--- config.mk ---
export PLATFORM = ihp-sg13g2
export DESIGN_NAME = demultiplexador_ula
export DESIGN_NICKNAME = d
export VERILOG_FILES = /design/src/rtl/demux_ula_pkg.sv /design/src/rtl/fifo_ula.sv /design/src/rtl/demultiplexador_ula.sv
export SDC_FILE = /design/constraint.sdc
export NUM_CORES = 1
export LEC_CHECK = 0
export ABC_CLOCK_PERIOD_IN_PS = 4850
export BUFFER_PORTS_ARGS = -buffer_cell sg13g2_buf_2
export CORE_MARGIN = 35
export CORE_UTILIZATION = 30
export CTS_CLUSTER_DIAMETER = 50
export DETAILED_ROUTE_END_ITERATION = 6
export RECOVER_POWER = 100
export SLEW_MARGIN = 30
export SYNTH_ARGS = -nofsm -noshare
export SYNTH_HDL_FRONTEND = slang
export SYNTH_HIERARCHICAL = 1
export SYNTH_SLANG_ARGS = --single-unit
--- constraint.sdc ---
create_clock -name clock -period 4.85 [get_ports clock]
set_clock_uncertainty 0.05 [all_clocks]
set_input_delay 0.485 -clock clock [delete_from_list [all_inputs] [get_ports clock]]
set_output_delay 0.485 -clock clock [all_outputs]
set_load 0.01 [all_outputs]
--- src/rtl/demux_ula_pkg.sv ---
// Shared types for the ALU result demultiplexer.
// Holds the destination flag encodings, the default word width and the
// FIFO entry layout {flag, dado} used at the default width.
package demux_ula_pkg;

    localparam int LARGURA_PADRAO = 32;

    typedef enum logic [1:0] {
        DEST_SAIDA1 = 2'b00,
        DEST_SAIDA2 = 2'b01,
        DEST_SAIDA3 = 2'b10,
        DEST_SAIDA4 = 2'b11
    } destino_t;

    typedef struct packed {
        logic [1:0]                flag;
        logic [LARGURA_PADRAO-1:0] dado;
    } item_t;

endpackage

--- src/rtl/fifo_ula.sv ---
// Purpose: synchronous FIFO of routed ALU words (entry type is a parameter).
// Latency: a word written at edge N is at the head from cycle N+1; no bypass.
// Backpressure: push ignored when cheio, pop ignored when vazio; callers gate.
// Ports: clock, reset_n (async active-low), push/dado_in, pop/dado_out (head),
//        ocupacao (words stored), vazio, cheio.
module fifo_ula
    import demux_ula_pkg::*;
#(
    parameter type T_ITEM       = item_t,
    parameter int  PROFUNDIDADE = 4
) (
    input  logic                          clock,
    input  logic                          reset_n,
    input  logic                          push,
    input  T_ITEM                         dado_in,
    input  logic                          pop,
    output T_ITEM                         dado_out,
    output logic [$clog2(PROFUNDIDADE):0] ocupacao,
    output logic                          vazio,
    output logic                          cheio
);

    localparam int                AW       = $clog2(PROFUNDIDADE);
    localparam logic [AW-1:0]     PTR_UM   = 1;
    localparam logic [AW:0]       OCUP_UM  = 1;
    localparam logic [AW:0]       OCUP_MAX = PROFUNDIDADE[AW:0];

    T_ITEM          mem [PROFUNDIDADE];
    logic [AW-1:0]  wr_ptr;
    logic [AW-1:0]  rd_ptr;
    logic           do_push;
    logic           do_pop;

    assign vazio   = (ocupacao == '0);
    assign cheio   = (ocupacao == OCUP_MAX);
    assign do_push = push && !cheio;
    assign do_pop  = pop && !vazio;

    // Pointers wrap naturally because the depth is a power of two.
    always_ff @(posedge clock or negedge reset_n) begin
        if (!reset_n) begin
            wr_ptr   <= '0;
            rd_ptr   <= '0;
            ocupacao <= '0;
        end else begin
            if (do_push) wr_ptr <= wr_ptr + PTR_UM;
            if (do_pop)  rd_ptr <= rd_ptr + PTR_UM;
            case ({do_push, do_pop})
                2'b10:   ocupacao <= ocupacao + OCUP_UM;
                2'b01:   ocupacao <= ocupacao - OCUP_UM;
                default: ocupacao <= ocupacao;
            endcase
        end
    end

    // Storage needs no reset: the head is only consumed while not empty.
    always_ff @(posedge clock) begin
        if (do_push) mem[wr_ptr] <= dado_in;
    end

    assign dado_out = mem[rd_ptr];

endmodule

--- src/rtl/demultiplexador_ula.sv ---
// Purpose: registered 1-to-4 demux of ALU results, strict FIFO order across ports.
// Latency: word pushed at edge N appears on its destination in cycle N+1.
// Backpressure: entrada_pronta = !cheio; a stalled head destination blocks all.
// Ports: clock, reset_n (async active-low); entrada/flag/entrada_valida/
//        entrada_pronta producer side; saida1..saida4, saida_valida[3:0],
//        saida_pronta[3:0] consumer side; ocupacao, vazio, cheio status.
// Optional: DEMUX_ULA_CONTADORES_EN adds contadores[63:0], four 16-bit wrapping
//           pop counters (field k = pops to saida k+1).
module demultiplexador_ula
    import demux_ula_pkg::*;
#(
    parameter int LARGURA      = LARGURA_PADRAO,
    parameter int PROFUNDIDADE = 4
) (
    input  logic                          clock,
    input  logic                          reset_n,
    input  logic [LARGURA-1:0]            entrada,
    input  logic [1:0]                    flag,
    input  logic                          entrada_valida,
    output logic                          entrada_pronta,
    output logic [LARGURA-1:0]            saida1,
    output logic [LARGURA-1:0]            saida2,
    output logic [LARGURA-1:0]            saida3,
    output logic [LARGURA-1:0]            saida4,
    output logic [3:0]                    saida_valida,
    input  logic [3:0]                    saida_pronta,
    output logic [$clog2(PROFUNDIDADE):0] ocupacao,
    output logic                          vazio,
    output logic                          cheio
`ifdef DEMUX_ULA_CONTADORES_EN
    ,
    output logic [63:0]                   contadores
`endif
);

    // Same layout as demux_ula_pkg::item_t, but follows this instance's LARGURA.
    typedef struct packed {
        logic [1:0]         flag;
        logic [LARGURA-1:0] dado;
    } item_w_t;

    item_w_t item_in;
    item_w_t cabeca;
    logic    push;
    logic    pop;

    assign item_in.flag   = flag;
    assign item_in.dado   = entrada;
    assign entrada_pronta = !cheio;
    assign push           = entrada_valida && entrada_pronta;

    fifo_ula #(
        .T_ITEM       (item_w_t),
        .PROFUNDIDADE (PROFUNDIDADE)
    ) u_fifo (
        .clock    (clock),
        .reset_n  (reset_n),
        .push     (push),
        .dado_in  (item_in),
        .pop      (pop),
        .dado_out (cabeca),
        .ocupacao (ocupacao),
        .vazio    (vazio),
        .cheio    (cheio)
    );

    // Only the head's destination is qualified; ready bits of the others
    // are masked out by the AND below.
    always_comb begin
        saida_valida = '0;
        if (!vazio) begin
            case (destino_t'(cabeca.flag))
                DEST_SAIDA1: saida_valida = 4'b0001;
                DEST_SAIDA2: saida_valida = 4'b0010;
                DEST_SAIDA3: saida_valida = 4'b0100;
                DEST_SAIDA4: saida_valida = 4'b1000;
                default:     saida_valida = '0;
            endcase
        end
    end

    assign pop = |(saida_valida & saida_pronta);

    // Unselected ports are forced to zero so consumers never see stale data.
    assign saida1 = saida_valida[0] ? cabeca.dado : '0;
    assign saida2 = saida_valida[1] ? cabeca.dado : '0;
    assign saida3 = saida_valida[2] ? cabeca.dado : '0;
    assign saida4 = saida_valida[3] ? cabeca.dado : '0;

`ifdef DEMUX_ULA_CONTADORES_EN
    logic [15:0] cont [4];

    always_ff @(posedge clock or negedge reset_n) begin
        if (!reset_n) begin
            for (int k = 0; k < 4; k++) cont[k] <= '0;
        end else if (pop) begin
            cont[cabeca.flag] <= cont[cabeca.flag] + 16'd1;
        end
    end

    assign contadores = {cont[3], cont[2], cont[1], cont[0]};
`endif

endmodule

## After elaboration in Yosys (flattened, before gate mapping)

Memories as Yosys holds them, arrays and structs flattened.
Index checks and enable logic that the tools add are counted.

| cells by class | value |
|---|---|
| add/sub/neg operators | 4 |
| bitwise operators | 1 |
| reductions and logical operators | 9 |
| multiplexer cells | 9 |
| equal/unequal tests | 6 |

Operators with widths:

| cell | count |
|---|---|
| $mux W32 | 4 |
| $pmux W4 S4 | 1 |
| $eq A2 B2 Y1 const B | 3 |
| $pmux W3 S2 | 1 |
| $add A2 B1 Y2 const B | 2 |
| $and A4 B4 Y4 | 1 |
| $eq A2 B1 Y1 const B | 2 |
| $mux W4 | 1 |
| $reduce_or A4 Y1 | 1 |
| $add A3 B1 Y3 const B | 1 |
| $eq A3 B3 Y1 const B | 1 |
| $logic_and A1 B1 Y1 | 3 |
| $logic_not A3 Y1 | 1 |
| $sub A3 B1 Y3 const B | 1 |
| $logic_not A1 Y1 | 2 |
| $logic_not A2 Y1 | 1 |
| $mux W1 | 2 |
| $reduce_bool A2 Y1 | 1 |

| storage, ports and cells | value |
|---|---|
| register bits after elaboration | 7 |
| bits in writable memories | 136 |
| bits of input ports | 41 |
| memories | 1 |
| word-level logic and storage cells | 33 |

Memory list:

| name | words | bits a word | rd ports | clocked after memory_dff | write ports | RTL line | source |
|---|---|---|---|---|---|---|---|
| u_fifo.mem | 4 | 34 | 1 | 0 | 1 | fifo_ula.sv:28 | `T_ITEM mem [PROFUNDIDADE];` |

## Longest topological paths before layout

Gate-level depths: netlist (run 1).
An unclocked memory read counts as a cell.

| logic depth | value |
|---|---|
| depth after elaboration | 9 |
| mapped depth | 12 |

## Hierarchy

The synthesis (run 1) kept the hierarchy.

By module, submodules not included:

| module | instances | cells an instance | area each (um^2) |
|---|---|---|---|
| fifo_ula | 1 | 382 | 11946.0 |
| demultiplexador_ula | 1 | 194 | 1636.6 |

## Worst setup path before layout (run 1)

No wires, ideal clock.

| timing | value |
|---|---|
| path kind | register to output |
| start point | register u_fifo.rd_ptr[0] |
| end point | output saida1[22] |
| buffers on the path | 4 |
| slack | 2908 ps |
| arrival time | 1407 ps |
| stages on the path, launching flop included | 8 |
| data required time | 4315 ps |
| path through | dfrbpq_1 buf_2 buf_2 mux4_1 buf_8 nor3_2 buf_8 and2_1 |

RTL lines:

| what | RTL line | source |
|---|---|---|
| start: declaration | fifo_ula.sv:30 | `logic [AW-1:0] rd_ptr;` |
| start signal: assignment | fifo_ula.sv:47 | `if (do_pop) rd_ptr <= rd_ptr + PTR_UM;` |
| end: declaration | demultiplexador_ula.sv:21 | `output logic [LARGURA-1:0] saida1,` |

==> run_results.csv, run 1 <==
group,metric,value,unit
place,dp_hpwl,26.4,mm
worst_setup_path,crit_buf_inv,4,
clock_network,cts.path.max_buffers,3,
floorplanning,core_area,44200,um^2
sta,max_slew_margin,55.3,%
route,vias,5273,
floorplanning,start_util,30.7,%
worst_setup_path,worstRegToRegCells,8,
worst_setup_path,path_cells,"buf_1, mux4_1, nor3_1, buf_1, buf_1, and2_1, buf_1",
worst_setup_path,cp_data_arrival_time,2.51,ns
route,totalWireLength,32.9,mm
place,gp_congestion,0.568,
route,wl_metal3,15.3,mm
sta,min_period_over_period,62.7,%
cells_and_area,drive_above_1_share,9.71,%
worst_setup_path,end_kind,"output port",
yosys,yosysTopAreaCellShare,51.6,%
worst_setup_path,path_max_fanout,8,
route,drtAntennaViolNets,0,
yosys,synth.most_common_cell,"dfrbpq_1",
clock_network,cts_tree,"done",
clock_network,clk_latency,0.37,ns
hold_path,hold_class,"reg2reg",
global_route,overflow,0,
floorplanning,die_h,283,um
yosys,synth.yosys.warnings,4,
route,drc,0,
clock_network,cts_made_buffers,49,
global_route,grt_pass1_wl,46.8,mm
clock_network,ctsHoldBuffers,0,
route,metal4_length,192,um
sta,fin_setup_tns,0,ns
clock_network,root_buffer,"buf_8",
route,metal2_length,17.5,mm
global_route,antenna_found_initial,0,
sta,period_minus_slack,3.04,ns
floorplanning,ios,179,
sta,fmax,0.329,GHz
cells_and_area,area.growth.synth_to_final,24.5,%
yosys,synth.area.top_cells,"dfrbpq_1 (52%), mux2_1 (18%), mux4_1 (9.8%)",
yosys,synth_cells,576,
outcome,outcome,"finished, violations left",
yosys,synthTopCellsByCount,"dfrbpq_1 (143), mux2_1 (133), nor3_1 (66)",
global_route,track_usage,5.32,%
route,vias_per_cell,5.50,
floorplanning,rows,55,
sta,maxSlewViolCount,0,
yosys,synth.distinct_cells,29,
worst_setup_path,critPathLaunchType,"flop",
floorplanning,die_w,283,um
sta,tightest_slew,1.12,ns
worst_setup_path,path_class,"reg2out",
sta,rsz0062_at_grt,"false",
clock_network,clk_pin_slew,0.02,ns
worst_setup_path,crit_path_max_incr_delay,0.51,ns
worst_setup_path,crit_family,"buffers and inverters",
floorplanning,die_area,80000,um^2
global_route,grt_max_degree,17,
sta,setup_violations,0,
sta,drv_fanout,1,
route,dr.pass1.iters,7,
place,dp_slack,2.27,ns
sta,fin_ws,1.81,ns
cells_and_area,nNetsFinal,986,
place,numPortBuffers,178,
worst_setup_path,cp_slowest_cell,"nor3_1",
job,cap_violations,0,
clock_network,cts_setup_buffers,0,
floorplanning,tap_cells,0,
cells_and_area,antenna-diode-count,0,
yosys,syn_area_per_cell,23.6,um^2
yosys,ys_seq_area_share,51.6,%
yosys,yosysTopAreaCell,"dfrbpq_1",
route,post_drt_wl_per_cell,34.4,um
global_route,grt_pass1_vias,5728,
worst_setup_path,crit_required,4.32,ns
cells_and_area,final_core_util,38.2,%
clock_network,cts_resized,0,
sta,hold_viol,0,
yosys,ys.flop_type,"dfrbpq_1",
worst_setup_path,timing.critical_path.mode_cell,"buf_1",
route,drt_iter0_markers,216,
yosys,ys_seq_elements,143,
clock_network,cts.htree.levels,5,
outcome,violations,"max-fanout violations",
hold_path,min_path_cells,1,
yosys,syn-cell-area,13600,um^2
clock_network,cts_num_sinks,143,
worst_setup_path,cp.depth,7,
route,highest_layer,"Metal4",
-- through the flow --
step / instances / hold WS, ns / instance area, um^2
finish: 958 / 0.264 / 16900
detailed placement: 894 / 0.259 / 15600
global placement: 894 / 0.258 / 15600
global route: 958 / 0.242 / 16900
CTS: 958 / 0.257 / 17200
floorplan: 711 / 0.245 / 14600
-- state kept, by name, indices dropped and copies added, names as in the netlist --
register,cells
u_fifo/rd_ptr,2
u_fifo/ocupacao,3
u_fifo/mem,136
u_fifo/wr_ptr,2
-- kinds of logic after synthesis --
| logic type | synth area share (%) |
|---|---|
| muxes | 28.2 |
| and+or+nand+nor | 10.6 |
| DFF | 51.6 |
| buffers and inverters | 8.68 |
| AOI/OAI and AO/OA | 0.508 |
| xor gates and xnor gates | 0.427 |
| other | 0.0534 |
-- placed cells by master (no fill, tap or decap), drive strengths merged --
master,count
nand3,1
buf,284
xnor2,2
and4,1
nor4,1
xor2,2
a21oi,4
nand2,4
or2,1
nand2b,6
mux4,35
nor2b,4
inv,51
mux2,137
nor2,37
nand3b,4
o21ai,3
tiehi,136
and2,34
dfrbpq,143
nor3,68
-- routing by layer --
layer | global-route usage, % | up-vias
Metal1 | - | 2780
Metal2 | 12.6 | 2452
Metal3 | 9.02 | 41
Metal4 | 0 | 0
Metal5 | 0 | -
-- path summary, 6_finish.rpt --
check | end | slack (ns) | startpoint
max | saida1[0] | 1.81 | u_fifo/rd_ptr[0]
min | u_fifo/wr_ptr[0] | 0.26 | u_fifo/wr_ptr[0]
max reg2reg | u_fifo/mem[0][5] | 2.13 | u_fifo/ocupacao[0]
min reg2reg | u_fifo/wr_ptr[0] | 0.26 | u_fifo/wr_ptr[0]
max in group asynchronous | u_fifo/wr_ptr[1] | 4.32 | reset_n
min in group asynchronous | u_fifo/ocupacao[1] | 0.41 | reset_n
-- area by class of cell --
class / instances / area, um^2
tie: 136 / 987
fill: 2752 / 27300
clock inverter: 15 / 81.6
multi-input combinational: 344 / 5360
inverter: 36 / 196
timing repair buffer: 235 / 1780
clock buffer: 49 / 1500
sequential: 143 / 7010
-- worst reg2reg max path, delay by kind of cell, from the launching register on --
kind | cells | stage delay (ns)
buffers and inverters | 3 | 0.79
flip-flops | 1 | 0.20
multiplexers | 1 | 0.20
AND/OR/NAND/NOR | 4 | 1.37
Power of run 1 is not shown: default switching activity piles up to over one toggle a cycle in this logic, so the estimate is an artifact.
==> run 2: changes to the inputs <==
ABC_CLOCK_PERIOD_IN_PS = 2550   (was 4850)
clock period = 2.55 ns   (was 4.85 ns; I/O delays follow)
==> run_results.csv, run 2 (synthesized netlist as in run 1, its figures left out) <==
group,metric,value,unit
worst_setup_path,cp.depth,6,
worst_setup_path,cp_slowest_cell,"buf_1",
cells_and_area,drive_above_1_share,10.6,%
cells_and_area,final_core_util,38.4,%
place,gp_congestion,0.564,
worst_setup_path,critPathLaunchType,"flop",
floorplanning,rows,55,
clock_network,ctsHoldBuffers,0,
route,drtAntennaViolNets,0,
global_route,grt_max_degree,17,
sta,fmax,0.416,GHz
worst_setup_path,path_cells,"buf_1, buf_1, mux4_1, inv_1, nor3_1, buf_2",
global_route,overflow,0,
worst_setup_path,timing.critical_path.mode_cell,"buf_1",
sta,drv_fanout,1,
route,totalWireLength,32.6,mm
cells_and_area,nNetsFinal,993,
worst_setup_path,end_kind,"output port",
worst_setup_path,cp_data_arrival_time,2.10,ns
job,cap_violations,0,
floorplanning,die_w,283,um
worst_setup_path,r2r_end,"u_fifo/mem[2][17]",
outcome,outcome,"finished, violations left",
floorplanning,die_area,80000,um^2
global_route,gr-usage-metal2,12.5,%
global_route,use_metal4,0,%
floorplanning,ios,179,
floorplanning,die_h,283,um
hold_path,hold_class,"in2reg",
global_route,track_usage,5.28,%
worst_setup_path,reg2reg_slack,0.31,ns
floorplanning,core_area,44200,um^2
worst_setup_path,crit_required,2.25,ns
cells_and_area,antenna-diode-count,0,
global_route,busiest_layer,"Metal2",
route,post_drt_wl_per_cell,33.8,um
clock_network,cts_made_buffers,49,
route,dr.pass1.iters,5,
clock_network,clk_pin_slew,0.03,ns
sta,max_slew_margin,64.8,%
route,vias_per_cell,5.54,
worst_setup_path,crit_family,"buffers and inverters",
sta,setup_violations,0,
global_route,use_metal3,8.96,%
sta,tightest_slew,0.884,ns
global_route,grt_pass1_vias,5802,
global_route,antenna_found_initial,0,
place,dp_hpwl,26.1,mm
sta,min_period_over_period,94.2,%
cells_and_area,largest-register,"u_fifo/mem",
sta,fin_setup_tns,0,ns
worst_setup_path,worstRegToRegCells,7,
outcome,violations,"max-fanout violations",
worst_setup_path,endpoint,"saida2[26]",
cells_and_area,largest_reg_flops,136,
clock_network,cts_num_sinks,143,
worst_setup_path,crit_buf_inv,4,
route,drc,0,
cells_and_area,layout_common_cells,"buf_1 (194), dfrbpq_1 (143), tiehi (136), mux2_1 (133), nor3_1 (68)",
clock_network,cts_tree,"done",
place,numPortBuffers,178,
route,drt_iter0_markers,204,
worst_setup_path,startpoint,"u_fifo/rd_ptr[0]",
clock_network,root_buffer,"buf_8",
floorplanning,start_util,30.7,%
sta,maxSlewViolCount,0,
sta,rsz0062_at_grt,"false",
route,vias,5350,
cells_and_area,layout_commonest_cell,"buf_1",
floorplanning,tap_cells,0,
clock_network,cts.path.max_buffers,3,
worst_setup_path,crit_path_max_incr_delay,0.40,ns
cells_and_area,largestRegisters,"u_fifo/mem (136), u_fifo/ocupacao (3)",
worst_setup_path,timing.rr.start,"u_fifo/ocupacao[0]",
worst_setup_path,path_max_fanout,8,
sta,period_minus_slack,2.40,ns
clock_network,cts.htree.levels,5,
sta,hold_viol,0,
global_route,grt_pass1_wl,46.5,mm
cells_and_area,area.growth.synth_to_final,25.0,%
clock_network,clk_latency,0.37,ns
worst_setup_path,path_class,"reg2out",
cells_and_area,n_fill_cell,2795,
run 2: what timing repair did:
| item | 4_1_cts | 5_1_grt |
|---|---|---|
| endpoints found under the hold margin | 0 | 0 |
| resized for setup | 0 | 0 |
| setup buffers | 0 | 2 |
| endpoints found under the setup margin | 0 | 3 |
run 2: worst min-delay path by stage:
stage | from | slack [ns] | to | cells after the start
floorplan | u_fifo/wr_ptr[1] | 0.24 | u_fifo/wr_ptr[1] | 1
global placement | u_fifo/mem[1][23] | 0.26 | u_fifo/mem[1][23] | 1
detailed placement | u_fifo/mem[1][11] | 0.26 | u_fifo/mem[1][11] | 1
CTS | entrada[23] | 0.03 | u_fifo/mem[0][23] | 2
global route | entrada[29] | 0.02 | u_fifo/mem[2][29] | 2
finish | entrada[28] | 0.06 | u_fifo/mem[0][28] | 2
run 2: cell type report:
type	count	area (um^2)	share of cell area, %
Timing Repair Buffer	242	1840	10.9
Clock buffer	49	1500	8.86
Multi-Input combinational cell	344	5370	31.6
Clock inverter	15	81.6	0.481
Sequential cell	143	7010	41.2
Tie cell	136	987	5.81
Inverter	36	196	1.15
run 2: per-stage QoR:
| step | hold slack, ns | setup WS [ns] | area [um^2] | cells |
|---|---|---|---|---|
| CTS | 0.0312 | 0.118 | 17300 | 963 |
| floorplan | 0.245 | 0.727 | 14600 | 711 |
| finish | 0.0561 | 0.149 | 17000 | 965 |
| global placement | 0.258 | 0.521 | 15700 | 899 |
| global route | 0.0236 | 0.00532 | 17000 | 965 |
| detailed placement | 0.259 | 0.533 | 15700 | 899 |
run 2: routing by layer:
metal   wire length, um  share of wire (%)
Metal2            17100                 52
Metal3            15100                 46
Metal4              393                1.2
Metal5                0                  0
Power of run 2 is left out for the same reason.
==> run 3: changes to the inputs <==
RECOVER_POWER = unset   (was 100)
==> run_results.csv, run 3 (synthesized netlist as in run 1, its figures left out) <==
group,metric,value,unit
outcome,outcome,"finished, violations left",
outcome,violations,"max-fanout violations",
cells_and_area,layout_common_cells,"buf_2 (193), dfrbpq_1 (143), tiehi (136), mux2_1 (133), nor3_1 (66)",
cells_and_area,multi_input_area,5390,um^2
worst_setup_path,timing.critical_path.mode_cell,"buf_1",
sta,tightest_slew,0.513,ns
floorplanning,die_w,283,um
floorplanning,rows,55,
route,drtAntennaViolNets,0,
clock_network,clk_pin_slew,0.03,ns
floorplanning,die_h,283,um
sta,maxSlewViolCount,0,
worst_setup_path,worstRegToRegCells,7,
worst_setup_path,reg2reg_slack,0.57,ns
sta,rsz0062_at_grt,"false",
cells_and_area,nNetsFinal,993,
floorplanning,tap_cells,0,
cells_and_area,antenna-diode-count,0,
clock_network,cts.htree.levels,5,
cells_and_area,n_fill_cell,2707,
worst_setup_path,path_max_fanout,8,
floorplanning,die_area,80000,um^2
worst_setup_path,timing.rr.start,"u_fifo/ocupacao[0]",
worst_setup_path,cp_data_arrival_time,2.07,ns
cells_and_area,area.growth.synth_to_final,27.3,%
route,drt_iter0_markers,234,
worst_setup_path,end_kind,"output port",
clock_network,cts_tree,"done",
clock_network,root_buffer,"buf_8",
sta,hold_viol,0,
sta,fmax,0.421,GHz
floorplanning,ios,179,
route,post_drt_wl_per_cell,33.8,um
sta,period_minus_slack,2.37,ns
route,drc,0,
cells_and_area,area.sequential,7010,um^2
cells_and_area,layout_commonest_cell,"buf_2",
global_route,grt_max_degree,17,
global_route,overflow,0,
worst_setup_path,cp_slowest_cell,"buf_1",
worst_setup_path,path_class,"reg2out",
sta,max_slew_margin,79.5,%
cells_and_area,drive_above_1_share,26.2,%
global_route,track_usage,5.28,%
route,dr.pass1.iters,4,
sta,fin_setup_tns,0,ns
global_route,grt_pass1_wl,46.5,mm
global_route,grt_pass1_vias,5802,
worst_setup_path,r2r_end,"u_fifo/mem[0][14]",
clock_network,cts.path.max_buffers,3,
cells_and_area,largestRegisters,"u_fifo/mem (136), u_fifo/ocupacao (3)",
sta,setup_violations,0,
route,totalWireLength,32.6,mm
floorplanning,core_area,44200,um^2
place,gp_congestion,0.564,
worst_setup_path,crit_required,2.25,ns
hold_path,hold_path.startpoint,"entrada[5]",
clock_network,cts_num_sinks,143,
clock_network,clk_latency,0.37,ns
route,vias_per_cell,5.50,
worst_setup_path,crit_path_max_incr_delay,0.39,ns
global_route,antenna_found_initial,0,
place,dp_hpwl,26.1,mm
hold_path,min_path_cells,2,
cells_and_area,largest_reg_flops,136,
hold_path,min_to,"u_fifo/mem[2][5]",
hold_path,hold_class,"in2reg",
worst_setup_path,critPathLaunchType,"flop",
route,vias,5305,
cells_and_area,largest-register,"u_fifo/mem",
floorplanning,start_util,30.7,%
place,numPortBuffers,178,
sta,min_period_over_period,93.1,%
sta,drv_fanout,1,
worst_setup_path,path_cells,"buf_1, buf_1, mux4_1, inv_1, nor3_1, buf_2",
job,cap_violations,0,
clock_network,cts_resized,0,
clock_network,cts_made_buffers,49,
-- run 3: critical path, delay by kind of cell, from the launching register on --
kind | cells | cell delay (ns)
buffers and inverters | 4 | 0.91
multiplexers | 1 | 0.28
AND/OR/NAND/NOR | 1 | 0.26
flip-flops | 1 | 0.24
-- run 3: worst max path at each step --
stage	startpoint	to	slack (ns)	depth (start not counted)
after floorplan	u_fifo/rd_ptr[0]	u_fifo/ocupacao[2]	0.73	10
after global placement	u_fifo/rd_ptr[0]	saida2[26]	0.52	6
after detailed placement	u_fifo/rd_ptr[1]	saida1[19]	0.53	7
after CTS	u_fifo/rd_ptr[0]	saida2[26]	0.12	6
after global routing	u_fifo/rd_ptr[0]	saida2[26]	0.005	6
final	u_fifo/rd_ptr[0]	saida2[26]	0.18	6
-- run 3: layout make-up --
cell class / instances / share of cell area, %
sequential: 143 / 40.5
clock buffer: 49 / 8.70
multi-input combinational: 344 / 31.2
inverter: 36 / 1.13
timing repair buffer: 242 / 12.3
tie: 136 / 5.71
clock inverter: 15 / 0.472
-- run 3: stage by stage --
stage	cell area (um^2)	instances	hold WS [ns]	utilization (%)	worst slack, ns
after global placement	15700	899	0.258	35.5	0.521
after detailed placement	15700	899	0.259	35.5	0.533
after floorplan	14600	711	0.245	-	0.727
after global routing	17300	965	0.0236	39.1	0.00532
after CTS	17300	963	0.0312	39.1	0.118
final	17300	965	0.0563	39.1	0.177
-- run 3: timing repair --
item / in CTS / in global routing
hold buffers: 0 / 0
setup buffers: 0 / 2
setup endpoints to repair: 0 / 3
-- run 3: routing by layer --
| layer | GRT usage, % | part of all wire (%) | up-vias | wire (um) |
|---|---|---|---|---|
| Metal1 | - | - | 2799 | - |
| Metal2 | 12.5 | 53 | 2453 | 17300 |
| Metal3 | 8.96 | 46 | 53 | 15100 |
| Metal4 | 0 | 0.87 | 0 | 284 |
| Metal5 | 0 | 0 | - | 0 |
Power of run 3 is left out for the same reason.
